**src/rtl/ladybird_pkg.sv**
```systemverilog
// Shared types and constants for the ladybird stream FIFO family.
// The FIFO operation for a cycle is encoded as {write, read}.
package ladybird_pkg;

    typedef enum logic [1:0] {
        FIFO_IDLE = 2'b00,
        FIFO_R    = 2'b01,
        FIFO_W    = 2'b10,
        FIFO_WR   = 2'b11
    } fifo_op_t;

    localparam int DROP_CNT_W = 16;

endpackage

```
**src/rtl/ladybird_fifo_ctrl.sv**
```systemverilog
// Bookkeeping for the level FIFO: pointers, occupancy, full, level flags and the
// saturating drop counter. All outputs come straight from registers.
module ladybird_fifo_ctrl
    import ladybird_pkg::*;
#(
    parameter int FIFO_DEPTH_W = 5,
    parameter int AF_LEVEL     = 28,
    parameter int AE_LEVEL     = 4
) (
    input  logic                    clk,
    input  logic                    nrst,
    input  fifo_op_t                op,
    input  logic                    flush,
    input  logic                    drop_req,
    output logic [FIFO_DEPTH_W-1:0] wr_ptr,
    output logic [FIFO_DEPTH_W-1:0] rd_ptr,
    output logic [FIFO_DEPTH_W:0]   count,
    output logic                    full,
    output logic                    almost_full,
    output logic                    almost_empty,
    output logic [DROP_CNT_W-1:0]   drop_cnt
);

    localparam int CW = FIFO_DEPTH_W + 1;
    localparam logic [CW-1:0]           DEPTH_C  = CW'(1 << FIFO_DEPTH_W);
    localparam logic [CW-1:0]           AF_C     = CW'(AF_LEVEL);
    localparam logic [CW-1:0]           AE_C     = CW'(AE_LEVEL);
    localparam logic [CW-1:0]           CNT_ONE  = CW'(1);
    localparam logic [FIFO_DEPTH_W-1:0] PTR_ONE  = FIFO_DEPTH_W'(1);
    localparam logic [DROP_CNT_W-1:0]   DROP_ONE = DROP_CNT_W'(1);

    logic [FIFO_DEPTH_W-1:0] wr_ptr_reg, wr_ptr_next;
    logic [FIFO_DEPTH_W-1:0] rd_ptr_reg, rd_ptr_next;
    logic [CW-1:0]           count_reg, count_next;
    logic                    full_reg, full_next;
    logic                    almost_full_reg, almost_full_next;
    logic                    almost_empty_reg, almost_empty_next;
    logic [DROP_CNT_W-1:0]   drop_cnt_reg, drop_cnt_next;

    always_comb begin
        wr_ptr_next   = wr_ptr_reg;
        rd_ptr_next   = rd_ptr_reg;
        count_next    = count_reg;
        drop_cnt_next = drop_cnt_reg;

        if (flush) begin
            wr_ptr_next = '0;
            rd_ptr_next = '0;
            count_next  = '0;
        end else begin
            case (op)
                FIFO_W: begin
                    wr_ptr_next = wr_ptr_reg + PTR_ONE;
                    count_next  = count_reg + CNT_ONE;
                end
                FIFO_R: begin
                    rd_ptr_next = rd_ptr_reg + PTR_ONE;
                    count_next  = count_reg - CNT_ONE;
                end
                FIFO_WR: begin
                    wr_ptr_next = wr_ptr_reg + PTR_ONE;
                    rd_ptr_next = rd_ptr_reg + PTR_ONE;
                end
                default: begin
                end
            endcase
            if (drop_req && (drop_cnt_reg != '1)) begin
                drop_cnt_next = drop_cnt_reg + DROP_ONE;
            end
        end

        // Flags are taken from the next count so they change on the same edge as count.
        full_next         = (count_next == DEPTH_C);
        almost_full_next  = (count_next >= AF_C);
        almost_empty_next = (count_next <= AE_C);
    end

    always_ff @(posedge clk or negedge nrst) begin
        if (!nrst) begin
            wr_ptr_reg       <= '0;
            rd_ptr_reg       <= '0;
            count_reg        <= '0;
            full_reg         <= 1'b0;
            almost_full_reg  <= 1'b0;
            almost_empty_reg <= 1'b1;
            drop_cnt_reg     <= '0;
        end else begin
            wr_ptr_reg       <= wr_ptr_next;
            rd_ptr_reg       <= rd_ptr_next;
            count_reg        <= count_next;
            full_reg         <= full_next;
            almost_full_reg  <= almost_full_next;
            almost_empty_reg <= almost_empty_next;
            drop_cnt_reg     <= drop_cnt_next;
        end
    end

    assign wr_ptr       = wr_ptr_reg;
    assign rd_ptr       = rd_ptr_reg;
    assign count        = count_reg;
    assign full         = full_reg;
    assign almost_full  = almost_full_reg;
    assign almost_empty = almost_empty_reg;
    assign drop_cnt     = drop_cnt_reg;

endmodule

```
**src/rtl/ladybird_level_fifo.sv**
```systemverilog
// First-word-fall-through valid/ready FIFO with occupancy, level flags, flush and
// an optional drop-counting mode. Holds the storage array and the handshake logic.
module ladybird_level_fifo
    import ladybird_pkg::*;
#(
    parameter int FIFO_DEPTH_W = 5,
    parameter int DATA_W       = 8,
    parameter int AF_LEVEL     = 28,
    parameter int AE_LEVEL     = 4,
    parameter int DROP_MODE    = 0
) (
    input  logic                  clk,
    input  logic                  nrst,
    input  logic [DATA_W-1:0]     a_data,
    input  logic                  a_valid,
    output logic                  a_ready,
    output logic [DATA_W-1:0]     b_data,
    output logic                  b_valid,
    input  logic                  b_ready,
    input  logic                  flush,
    output logic [FIFO_DEPTH_W:0] count,
    output logic                  almost_full,
    output logic                  almost_empty,
    output logic [DROP_CNT_W-1:0] drop_cnt
);

    localparam int DEPTH = 1 << FIFO_DEPTH_W;

    if (FIFO_DEPTH_W < 1 || FIFO_DEPTH_W > 12) begin : g_bad_depth
        $error("ladybird_level_fifo: FIFO_DEPTH_W=%0d outside 1..12", FIFO_DEPTH_W);
    end
    if (DATA_W < 1) begin : g_bad_width
        $error("ladybird_level_fifo: DATA_W must be at least 1");
    end
    if (AF_LEVEL < 1 || AF_LEVEL > DEPTH) begin : g_bad_af
        $error("ladybird_level_fifo: AF_LEVEL=%0d outside 1..%0d", AF_LEVEL, DEPTH);
    end
    if (AE_LEVEL < 0 || AE_LEVEL >= DEPTH) begin : g_bad_ae
        $error("ladybird_level_fifo: AE_LEVEL=%0d outside 0..%0d", AE_LEVEL, DEPTH - 1);
    end

    logic [FIFO_DEPTH_W-1:0] wr_ptr;
    logic [FIFO_DEPTH_W-1:0] rd_ptr;
    logic                    full;
    logic                    wr_fire;
    logic                    rd_fire;
    logic                    drop_req;
    fifo_op_t                op;

    logic [DATA_W-1:0] mem [DEPTH];

    assign b_valid = (count != '0);
    assign rd_fire = b_valid & b_ready;
    // Gated on the registered full only, so a read in the same cycle never frees a slot early.
    assign wr_fire = a_valid & ~full;
    assign op      = fifo_op_t'({wr_fire, rd_fire});

    if (DROP_MODE != 0) begin : g_drop
        assign a_ready  = 1'b1;
        assign drop_req = a_valid & full & ~flush;
    end else begin : g_lossless
        assign a_ready  = ~full;
        assign drop_req = 1'b0;
    end

    ladybird_fifo_ctrl #(
        .FIFO_DEPTH_W (FIFO_DEPTH_W),
        .AF_LEVEL     (AF_LEVEL),
        .AE_LEVEL     (AE_LEVEL)
    ) u_ctrl (
        .clk          (clk),
        .nrst         (nrst),
        .op           (op),
        .flush        (flush),
        .drop_req     (drop_req),
        .wr_ptr       (wr_ptr),
        .rd_ptr       (rd_ptr),
        .count        (count),
        .full         (full),
        .almost_full  (almost_full),
        .almost_empty (almost_empty),
        .drop_cnt     (drop_cnt)
    );

    // Storage is intentionally left unreset; stale entries are hidden by b_valid.
    always_ff @(posedge clk) begin
        if (wr_fire && !flush) begin
            mem[wr_ptr] <= a_data;
        end
    end

    assign b_data = b_valid ? mem[rd_ptr] : '0;

endmodule

```
**config.mk**
```make
export PLATFORM = ihp-sg13g2
export DESIGN_NAME = ladybird_level_fifo
export DESIGN_NICKNAME = d
export VERILOG_FILES = /design/src/rtl/ladybird_pkg.sv /design/src/rtl/ladybird_fifo_ctrl.sv /design/src/rtl/ladybird_level_fifo.sv
export SDC_FILE = /design/constraint.sdc
export NUM_CORES = 1
export LEC_CHECK = 0
export ABC_CLOCK_PERIOD_IN_PS = 2800
export BUFFER_PORTS_ARGS = -buffer_cell sg13g2_buf_2
export CAP_MARGIN = 0
export CORE_MARGIN = 30
export CORE_UTILIZATION = 55
export DETAILED_ROUTE_END_ITERATION = 12
export GPL_ROUTABILITY_DRIVEN = 0
export HOLD_SLACK_MARGIN = 0.06
export PLACE_DENSITY_LB_ADDON = 0.08
export SYNTH_ARGS = -nofsm -noshare
export SYNTH_HDL_FRONTEND = slang
export SYNTH_SLANG_ARGS = --single-unit
```
**constraint.sdc**
```tcl
create_clock -name clk -period 2.8 [get_ports clk]
set_input_delay 0.7 -clock clk [delete_from_list [all_inputs] [get_ports clk]]
set_output_delay 0.7 -clock clk [all_outputs]
set_load 0.005 [all_outputs]
```
======== Word-level counts from Yosys, hierarchy flattened ========
Memories as Yosys holds them, arrays and structs flattened.
Index checks and enable logic that the tools add are counted.
storage, ports and cells
  input port bits ......................... 13
  memory bits (writable) .................. 256
  memories ................................ 1
  output and inout bits ................... 34
  register bits ........................... 19
  logic and storage cells ................. 36
memory list
  memory  words  bits a word  rd ports  clocked after Yosys merged registers in  wr ports  RTL line                   RTL
  mem     32     8            1         0                                        1         ladybird_level_fifo.sv:50  logic [DATA_W-1:0] mem [DEPTH];
operators by class
  multiplexer cells ....................... 9
  equality and inequality tests ........... 4
  magnitude comparators ................... 2
  reductions and logical operators ........ 7
  bitwise operators ....................... 3
  $add $sub $neg .......................... 4
operators by type and width
  cell                   count
  $mux W5                4
  $pmux W6 S2            1
  $add A5 B1 Y5 const B  2
  $mux W8                1
  $add A6 B1 Y6 const B  1
  $eq A6 B6 Y1 const B   1
  $ge A6 B5 Y1 const B   1
  $le A6 B3 Y1 const B   1
  $mux W6                1
  $reduce_bool A6 Y1     1
  $sub A6 B1 Y6 const B  1
  $eq A2 B2 Y1 const B   2
  $reduce_bool A2 Y1     2
  $reduce_or A2 Y1       2
  $and A1 B1 Y1          2
  $eq A2 B1 Y1 const B   1
  $mux W1                2
  $logic_and A1 B1 Y1    1
  $logic_not A1 Y1       1
  $not A1 Y1             1

======== Logic depth before layout (Yosys ltp) ========
Gate-level depths: netlist of run 1.
  word-level depth ........................ 6
  depth in mapped cells ................... 8
  mapped depth without buffers ............ 6

======== Cells and area by module ========
A second synthesis of run 1 with hierarchy kept.
unflattened totals
  cells, all modules ...................... 1021
  area, all modules ....................... 25312.7 um2
modules (own cells, without submodules)
  module               sequential area each (um2)  instances  area an instance (um2)  cells each
  ladybird_level_fifo  12541.1                     1          22141.1                 841
  ladybird_fifo_ctrl   1714.6                      1          3171.5                  180

======== Worst setup path before layout of run 1 ========
Ideal clock, no wire load.
  path kind ............................... flip-flop to output port
  start point ............................. register u_ctrl.rd_ptr_reg[2] (netlist: u_ctrl.rd_ptr[2])
  end point ............................... output b_data[7]
  cell stages (with the launch flop) ...... 8
  slack ................................... 1.038 ns
  path buffers ............................ 3
  required time ........................... 2.100 ns
  data arrival time ....................... 1.062 ns
  cell sequence ........................... dfrbpq_1 > buf_1 > buf_4 > buf_4 > mux4_1 > mux4_1 > nand2_1 > o21ai_1
on the way
  cells in the longest elaborated chain, start to end .. 2
RTL lines
  item                    RTL line                   RTL
  start, declared         ladybird_fifo_ctrl.sv:33   logic [FIFO_DEPTH_W-1:0] rd_ptr_reg, rd_ptr_next;
  start signal, assigned  ladybird_fifo_ctrl.sv:89   rd_ptr_reg <= rd_ptr_next;
  $mem_v2 Z32 W8          n/a
  $mux W8                 ladybird_level_fifo.sv:92  assign b_data = b_valid ? mem[rd_ptr] : '0;
  end, declared           ladybird_level_fifo.sv:17  output logic [DATA_W-1:0] b_data,
Every way passes these cells.

======== Final worst setup path of run 1 ========
  start point ............................. register u_ctrl.rd_ptr_reg[2] (netlist: u_ctrl.rd_ptr[2])
  end point ............................... output b_data[5]
The elaborated chain is that of the path after synthesis.

==> results.yml, run 1 <==
run_status:
  outcome: "complete, no violations"
setup_path:
  path_class: "reg2out"
  slowest_delay_ps: 280
  worst_ep_arrival_time_ps: 1900
  rr_worst_depth: 6
  cp-end-kind: "output port"
  crit_chain: "buf_4, buf_4, buf_1, mux4_1, or2_1, a22oi_1, nand3_1, and4_1, buf_2"
  rr_endpoint: "mem[12][4]"
  critPathMaxFanout: 8
  required_ps: 2100
  crit_top_cell: "buf_4"
  cp_slowest_cell: "mux4_1"
  rrSetupSlack_ps: 1080
  regToRegStartpoint: "u_ctrl.full"
  startpoint_type: "flop"
layout:
  n_antenna_cell: 0
  multi_input_area_mm2: 0.00957
  final_nets: 1328
  area_delta_synth_final_pct: 16.7
  drive_above_1_share_pct: 7.73
  fill_cells: 1960
  largest_reg_flops: 256
  final_util_pct: 65.0
  stdcell_count: 1319
  regArea_mm2: 0.0135
min_path:
  hp-class: "reg2reg"
  hold_start: "mem[22][6]"
  hold_depth: 1
  holdPathEnd: "mem[22][6]"
grt:
  grt_usage_pct: 8.11
  grt_pass1_vias: 8898
  antenna_found_initial: 0
  grt_max_degree: 9
  grt_overflow: 0
  grt_pass1_wl_mm: 67.1
clock_network:
  cts_setup_buffers: 0
  cts_tree: "done"
  clockBufferDepth: 3
  clock-sinks: 275
  cts_buffers: 44
  cts_max_level: 3
  clock_latency_ps: 310
  ctsResizeCount: 0
  clk_pin_slew_ps: 30
  ctsHoldBuffers: 0
  root_buffer: "buf_8"
yosys:
  synthTopCellsByCount: "mux2_1 (277), dfrbpq_1 (275), buf_1 (64)"
  synth_top_cell_area_share_pct: 55.5
  syn-cell-area_mm2: 0.0243
  synth_cells: 975
  ys_types: 37
  yosysMostFrequentCell: "mux2_1"
  ys_seq_elements: 275
  yosys_warnings: 1
  synth.area.top_cells: "dfrbpq_1 (55%), mux2_1 (21%), mux4_1 (9.9%), buf_1 (1.9%), buf_2 (1.7%)"
  synth-seq-area-share_pct: 55.5
  synth_top_cell_by_area: "dfrbpq_1"
  avgSynthCellArea_um2: 24.9
  ys.flop_type: "dfrbpq_1"
routing:
  drt_iter0_drc: 340
  viasPerCell: 6.04
  drt_wl_total_mm: 44.8
  vias: 7963
  ant_nets: 0
  drcViolationCount: 0
  drt_first_pass_iters: 4
  wl_per_cell_um: 34.0
floorplan:
  core_area_mm2: 0.0436
  dieArea_mm2: 0.0730
  dieHeight_um: 270
  initial_core_util_pct: 55.7
  rows: 55
  n_tap_cell: 0
  ios: 47
  fp.dieW_um: 270
placement:
  hpwl_mm: 33.0
  placedCellCount: 1269
  buffer_ports.inserted: 30
timing:
  rsz0062_at_grt: "no"
  skew_ps: 8.09
  finalHoldViolCount: 0
  slew_violations: 0
  setup_viol: 0
  slew-limit-headroom_pct: 76.4
  min_period_ps: 2600
  drv_fanout: 0
  period_share_pct: 92.9
  fmax_ghz: 0.384
  finalSetupTns_ps: 0
  tightest_slew_ps: 591
power_and_ir_drop:
  total_power_mw: 10.3
  p_per_area_mw_per_mm2: 362
  vdd_ir_drop_max_mv: 5.83
  leakage_nw: 1140
flow_run:
  drv_cap: 0
-- worst max-delay path, delay by kind of cell (launching register included) --
| family | cells | cell delay [ps] |
|---|---|---|
| multiplexers | 1 | 280 |
| AO/OA/AOI/OAI | 1 | 90 |
| AND/OR/NAND/NOR | 3 | 420 |
| buffers and inverters | 4 | 610 |
| flip-flops | 1 | 200 |
-- routing by layer --
metal / wire (um) / track usage [%] / vias up
Metal5: 68 / 0.0427 / -
Metal4: 644 / 0 / 2
Metal3: 21500 / 14.1 / 93
Metal2: 22500 / 18.7 / 3686
Metal1: - / - / 4182
-- kinds of logic after synthesis --
logic type | count (synthesis) | share of synthesized area, %
AOI/OAI and AO/OA | 44 | 1.96
other | 2 | 0.0598
DFF | 275 | 55.5
xor gates and xnor gates | 13 | 0.777
muxes | 340 | 30.6
and+or+nand+nor | 164 | 6.10
buffers and inverters | 137 | 5.04
-- worst max-delay path by stage --
stage	from	end	slack (ps)	cells after the start
finish	u_ctrl.rd_ptr[2]	b_data[5]	200	9
CTS	u_ctrl.rd_ptr[2]	b_data[5]	190	9
floorplan	u_ctrl.rd_ptr[2]	b_data[7]	1040	7
global placement	u_ctrl.rd_ptr[1]	b_data[1]	530	8
detailed placement	u_ctrl.rd_ptr[2]	b_data[5]	530	9
global route	u_ctrl.rd_ptr[2]	b_data[5]	50	9
-- placed cells by master (no fill, tap or decap), drive strengths merged --
cell | Yosys | layout
mux2 | 277 | 277
dfrbpq | 275 | 275
tiehi | 1 | 256
buf | 126 | 200
mux4 | 63 | 63
nor2 | 37 | 37
nand2 | 32 | 32
nand3 | 22 | 22
nor2b | 17 | 17
tielo | 1 | 16
a22oi | 15 | 15
nand2b | 13 | 13
o21ai | 12 | 12
inv | 11 | 11
nand4 | 11 | 11
a21oi | 8 | 8
nor3 | 8 | 8
a221oi | 7 | 7
nand3b | 7 | 7
xor2 | 7 | 7
xnor2 | 6 | 6
or2 | 5 | 5
and2 | 5 | 5
or3 | 2 | 2
and3 | 2 | 2
a21o | 2 | 2
nor4 | 2 | 2
and4 | 1 | 1
-- through the flow --
stage / hold slack, ps / worst slack, ps / instance area (um2)
floorplan: 299 / 1040 / 26200
global placement: 308 / 529 / 26300
detailed placement: 310 / 531 / 26300
CTS: 318 / 186 / 28300
global route: 323 / 54.1 / 28300
finish: 314 / 198 / 28300
-- where the power goes --
| part | internal (mW) | switching [mW] | total, mW |
|---|---|---|---|
| combinational | 0.513 | 0.568 | 1.08 |
| clock | 2.35 | 1.18 | 3.53 |
| sequential | 5.57 | 0.0781 | 5.64 |
| total | 8.43 | 1.82 | 10.3 |
-- final cells by class --
class,instances,area share (%)
Inverter,11,0.211
Timing Repair Buffer,150,4.19
Tie cell,272,6.97
Multi-Input combinational cell,561,33.8
Clock buffer,50,7.31
Sequential cell,275,47.5
Power figures use the tool's default switching activity.
==> run 2: changes to the inputs <==
--- a/config.mk
+++ b/config.mk
@@ -8,8 +8,10 @@
 export ABC_CLOCK_PERIOD_IN_PS = 2800
 export BUFFER_PORTS_ARGS = -buffer_cell sg13g2_buf_2
 export CAP_MARGIN = 0
+export CELL_PAD_IN_SITES_DETAIL_PLACEMENT = 1
+export CELL_PAD_IN_SITES_GLOBAL_PLACEMENT = 2
 export CORE_MARGIN = 30
-export CORE_UTILIZATION = 55
+export CORE_UTILIZATION = 50
 export DETAILED_ROUTE_END_ITERATION = 12
 export GPL_ROUTABILITY_DRIVEN = 0
 export HOLD_SLACK_MARGIN = 0.06
==> run 2 against run 1 <==
  * Clock power barely moved
  * Via count rose by 0.55%
  * First-iteration DRC count fell by 14%
  * Sequential power barely moved
  * Highest routed layer unchanged
==> results.yml, run 2 (synthesis gave the netlist of run 1 again) <==
floorplan:
  dieHeight_um: 280
  n_tap_cell: 0
  ios: 47
  fp.dieW_um: 280
  core_area_mm2: 0.0482
  rows: 58
  dieArea_mm2: 0.0786
  initial_core_util_pct: 50.4
clock_network:
  clock-sinks: 275
  root_buffer: "buf_8"
  clock_latency_ps: 310
  ctsHoldBuffers: 0
  ctsResizeCount: 0
  clockBufferDepth: 3
  cts_buffers: 44
  cts_setup_buffers: 0
  cts_tree: "done"
  cts_max_level: 3
  clk_pin_slew_ps: 30
timing:
  min_period_ps: 2610
  finalHoldViolCount: 0
  period_share_pct: 93.3
  fmax_ghz: 0.383
  skew_ps: 9.75
  finalSetupTns_ps: 0
  rsz0062_at_grt: "no"
  drv_fanout: 0
  slew_violations: 0
  slew-limit-headroom_pct: 84.6
  tightest_slew_ps: 386
  setup_viol: 0
grt:
  grt_usage_pct: 8.10
  grt_pass1_wl_mm: 71.3
  grt_max_degree: 9
  grt_pass1_vias: 9106
  grt_overflow: 0
  antenna_found_initial: 0
power_and_ir_drop:
  intPower_mw: 8.42
  total_power_mw: 10.3
  seqPwrFrac_pct: 55.1
  leakage_nw: 1310
  power.switching_mw: 1.83
  power_frac_clock_pct: 34.6
  p_per_area_mw_per_mm2: 362
  power_frac_comb_pct: 10.4
  p_sw_share_pct: 17.9
  vdd_ir_drop_max_mv: 5.02
layout:
  final_cell_mix: "mux2_1 (277), dfrbpq_1 (275), tiehi (256), buf_1 (102), mux4_1 (63)"
  n_antenna_cell: 0
  stdcell_count: 1319
  final_common_cell: "mux2_1"
  drive_above_1_share_pct: 8.11
  largest_reg_flops: 256
  final_nets: 1328
  area_delta_synth_final_pct: 16.8
routing:
  wl_per_cell_um: 36.2
  viasPerCell: 6.07
  drt_first_pass_iters: 4
  vias: 8007
  drt_iter0_drc: 294
  ant_nets: 0
  drt_wl_total_mm: 47.7
  drcViolationCount: 0
setup_path:
  worst_ep_arrival_time_ps: 1910
  required_ps: 2100
  critPathMaxFanout: 8
  cp-end-kind: "output port"
  path_class: "reg2out"
  startpoint_type: "flop"
run_status:
  outcome: "complete, no violations"
placement:
  buffer_ports.inserted: 30
  hpwl_mm: 35.1
  placedCellCount: 1269
flow_run:
  drv_cap: 0
min_path:
  hp-class: "reg2reg"
run 2: changes by cell type in the layout (fill, tap and decap cells not counted):
cell   previous run  this run
buf_2            39        46
buf_8             9        11
buf_1           107       102
buf_4             4         0
run 2: layer usage:
| metal | part of all wire, % | routed length, um | vias up | GRT usage, % |
|---|---|---|---|---|
| Metal1 | - | - | 4183 | - |
| Metal2 | 51 | 24500 | 3776 | 18.9 |
| Metal3 | 48 | 22900 | 46 | 13.9 |
| Metal4 | 0.69 | 329 | 2 | 0.0332 |
| Metal5 | 0.0063 | 3 | - | 0 |
run 2: area by class of cell:
type	instances	area, um2
tie	272	1970
inverter	11	59.9
fill	2733	19800
multi-input combinational	561	9570
clock buffer	50	2070
timing repair buffer	150	1200
sequential	275	13500
run 2: power groups by stage:
stage / Clock, mW / Sequential, mW / Combinational [mW]
2_1_floorplan: 0 / 5.65 / 0.761
4_1_cts: 3.58 / 5.65 / 1.08
6_report: 3.55 / 5.65 / 1.06
3_3_place_gp: 0 / 5.69 / 1.06
5_1_grt: 3.72 / 5.66 / 1.17
3_5_place_dp: 0 / 5.69 / 1.07
run 2: critical path: stages, from the launching register on:
cell and delay (ps):
dfrbpq_1 330, buf_2 240, buf_1 260, mux4_1 210, mux4_1 190, nand2b_1 70, a22oi_1 170, buf_2 130
run 2: path summary, 6_finish.rpt:
path                                     to              from  slack, ps  cells past startpoint
setup / recovery                  b_data[2]  u_ctrl.rd_ptr[0]        190                      7
hold / removal                   mem[14][1]        mem[14][1]        310                      1
setup reg to reg                 mem[16][7]       u_ctrl.full       1080                      6
hold reg to reg                  mem[14][1]        mem[14][1]        310                      1
max in group asynchronous  u_ctrl.rd_ptr[2]              nrst       1600                      3
min in group asynchronous   u_ctrl.count[4]              nrst        630                      1
run 2: per-stage QoR:
stage	setup WS [ps]	hold slack [ps]	utilization, %	area [um2]
after floorplan	1040	299	-	26200
final	187	315	58.8	28400
after global placement	518	308	54.5	26300
after CTS	137	319	58.8	28400
after global routing	22.6	321	58.8	28400
after detailed placement	513	309	54.5	26300
==> run 3: changes to the inputs <==
--- a/config.mk
+++ b/config.mk
@@ -16,6 +16,7 @@
 export GPL_ROUTABILITY_DRIVEN = 0
 export HOLD_SLACK_MARGIN = 0.06
 export PLACE_DENSITY_LB_ADDON = 0.08
+export SETUP_SLACK_MARGIN = 0.4
 export SYNTH_ARGS = -nofsm -noshare
 export SYNTH_HDL_FRONTEND = slang
 export SYNTH_SLANG_ARGS = --single-unit
==> run 3 against run 2 <==
  * Non-clock buffer count rose by 14
  * Clock power barely moved
  * Core utilization rose by 0.85 points
  * Final cell count rose by 1.1%
  * Highest routed layer unchanged
==> results.yml, run 3 (synthesis gave the netlist of run 1 again) <==
setup_path:
  crit_family: "compound AO/OA/AOI/OAI gates"
  required_ps: 2100
  crit_chain: "buf_1, mux4_1, mux2_1, nand2b_1, a221oi_1, a21o_1, buf_2"
  startpoint: "u_ctrl.rd_ptr[0]"
  slowest_delay_ps: 270
  critPathMaxFanout: 8
  cp_slowest_cell: "dfrbpq_2"
  path_class: "reg2out"
  cp-end-kind: "output port"
  critPathBufInv: 2
  startpoint_type: "flop"
  worst_ep_arrival_time_ps: 1630
  regToRegStartpoint: "u_ctrl.full"
min_path:
  hp-class: "reg2reg"
  hold_start: "mem[26][3]"
placement:
  buffer_ports.inserted: 30
  dpl_cell_area_mm2: 0.0263
  hpwl_mm: 35.1
timing:
  tightest_slew_ps: 397
  finalHoldViolCount: 0
  slew_violations: 0
  slew-limit-headroom_pct: 84.2
  min_period_ps: 2330
  finalSetupTns_ps: 0
  rsz0062_at_grt: "yes"
  period_share_pct: 83.1
  drv_fanout: 0
  skew_ps: 9.09
  fmax_ghz: 0.430
  setup_viol: 0
routing:
  ant_nets: 0
  vias: 8095
  wl_per_cell_um: 35.9
  drt_wl_total_mm: 47.9
  drt_iter0_drc: 290
  drt_first_pass_iters: 4
  drcViolationCount: 0
  viasPerCell: 6.07
clock_network:
  clockBufferDepth: 3
  clock_latency_ps: 310
  ctsHoldBuffers: 0
  root_buffer: "buf_8"
  cts_max_level: 3
  clock-sinks: 275
  clk_pin_slew_ps: 30
  cts_tree: "done"
  cts_buffers: 44
grt:
  grt_usage_pct: 8.12
  grt_max_degree: 9
  grt_overflow: 0
  grt_pass1_wl_mm: 71.5
  antenna_found_initial: 0
  grt_pass1_vias: 9113
layout:
  largest_reg_flops: 256
  regArea_mm2: 0.0135
  drive_above_1_share_pct: 10.1
  final_nets: 1342
  fill_cells: 2713
  fin_area_mm2: 0.0288
  area_delta_synth_final_pct: 18.5
  final_cell_mix: "mux2_1 (277), dfrbpq_1 (272), tiehi (256), buf_1 (97), mux4_1 (63)"
  multi_input_area_mm2: 0.00959
  n_antenna_cell: 0
  final_common_cell: "mux2_1"
flow_run:
  drv_cap: 0
floorplan:
  dieArea_mm2: 0.0786
  initial_core_util_pct: 50.4
  rows: 58
  dieHeight_um: 280
  ios: 47
  fp.dieW_um: 280
  n_tap_cell: 0
  core_area_mm2: 0.0482
power_and_ir_drop:
  vdd_ir_drop_max_mv: 8.82
  p_per_area_mw_per_mm2: 360
  total_power_mw: 10.3
  leakage_nw: 1290
run_status:
  outcome: "complete, no violations"
run 3: changes by cell type in the layout (fill, tap and decap cells not counted), sizes merged:
cell,before,now
buf,200,214
run 3: what timing repair did:
item | in CTS | in global routing
setup buffers | 5 | 9
gates resized for setup | 31 | 25
endpoints found under the setup margin | 8 | 8
cloned | 0 | 0
pin swaps | 6 | 12
run 3: worst paths after layout:
kind                                    end  slack [ps]  cells past startpoint
setup / recovery                  b_data[1]         470                      7
min in group asynchronous   u_ctrl.count[4]         630                      1
max in group asynchronous  u_ctrl.rd_ptr[2]        1610                      3
hold / removal                   mem[26][3]         310                      1
setup reg to reg                 mem[16][7]        1100                      6
hold reg to reg                  mem[26][3]         310                      1
run 3: final cells by class:
class	count	share of cell area, %
Clock buffer	50	7.20
Timing Repair Buffer	164	5.53
Sequential cell	275	46.9
Tie cell	272	6.86
Multi-Input combinational cell	561	33.3
Inverter	11	0.214
run 3: layer usage:
layer	vias up	track usage, %	routed length, um
Metal1	4215	-	-
Metal4	2	0.0332	414
Metal5	-	0	3
Metal3	66	13.9	22800
Metal2	3812	19.0	24700
run 3: stage by stage:
step | setup slack, ps | cells | utilization (%) | hold slack [ps]
floorplan | 1040 | 1245 | - | 299
global placement | 518 | 1269 | 54.5 | 308
detailed placement | 513 | 1269 | 54.5 | 309
CTS | 381 | 1324 | 59.2 | 319
global route | 341 | 1333 | 59.7 | 321
finish | 474 | 1333 | 59.7 | 314
run 3: power by group:
group / internal (mW) / switching, mW
sequential: 5.57 / 0.0869
combinational: 0.567 / 0.576
clock: 2.35 / 1.19
total: 8.49 / 1.85
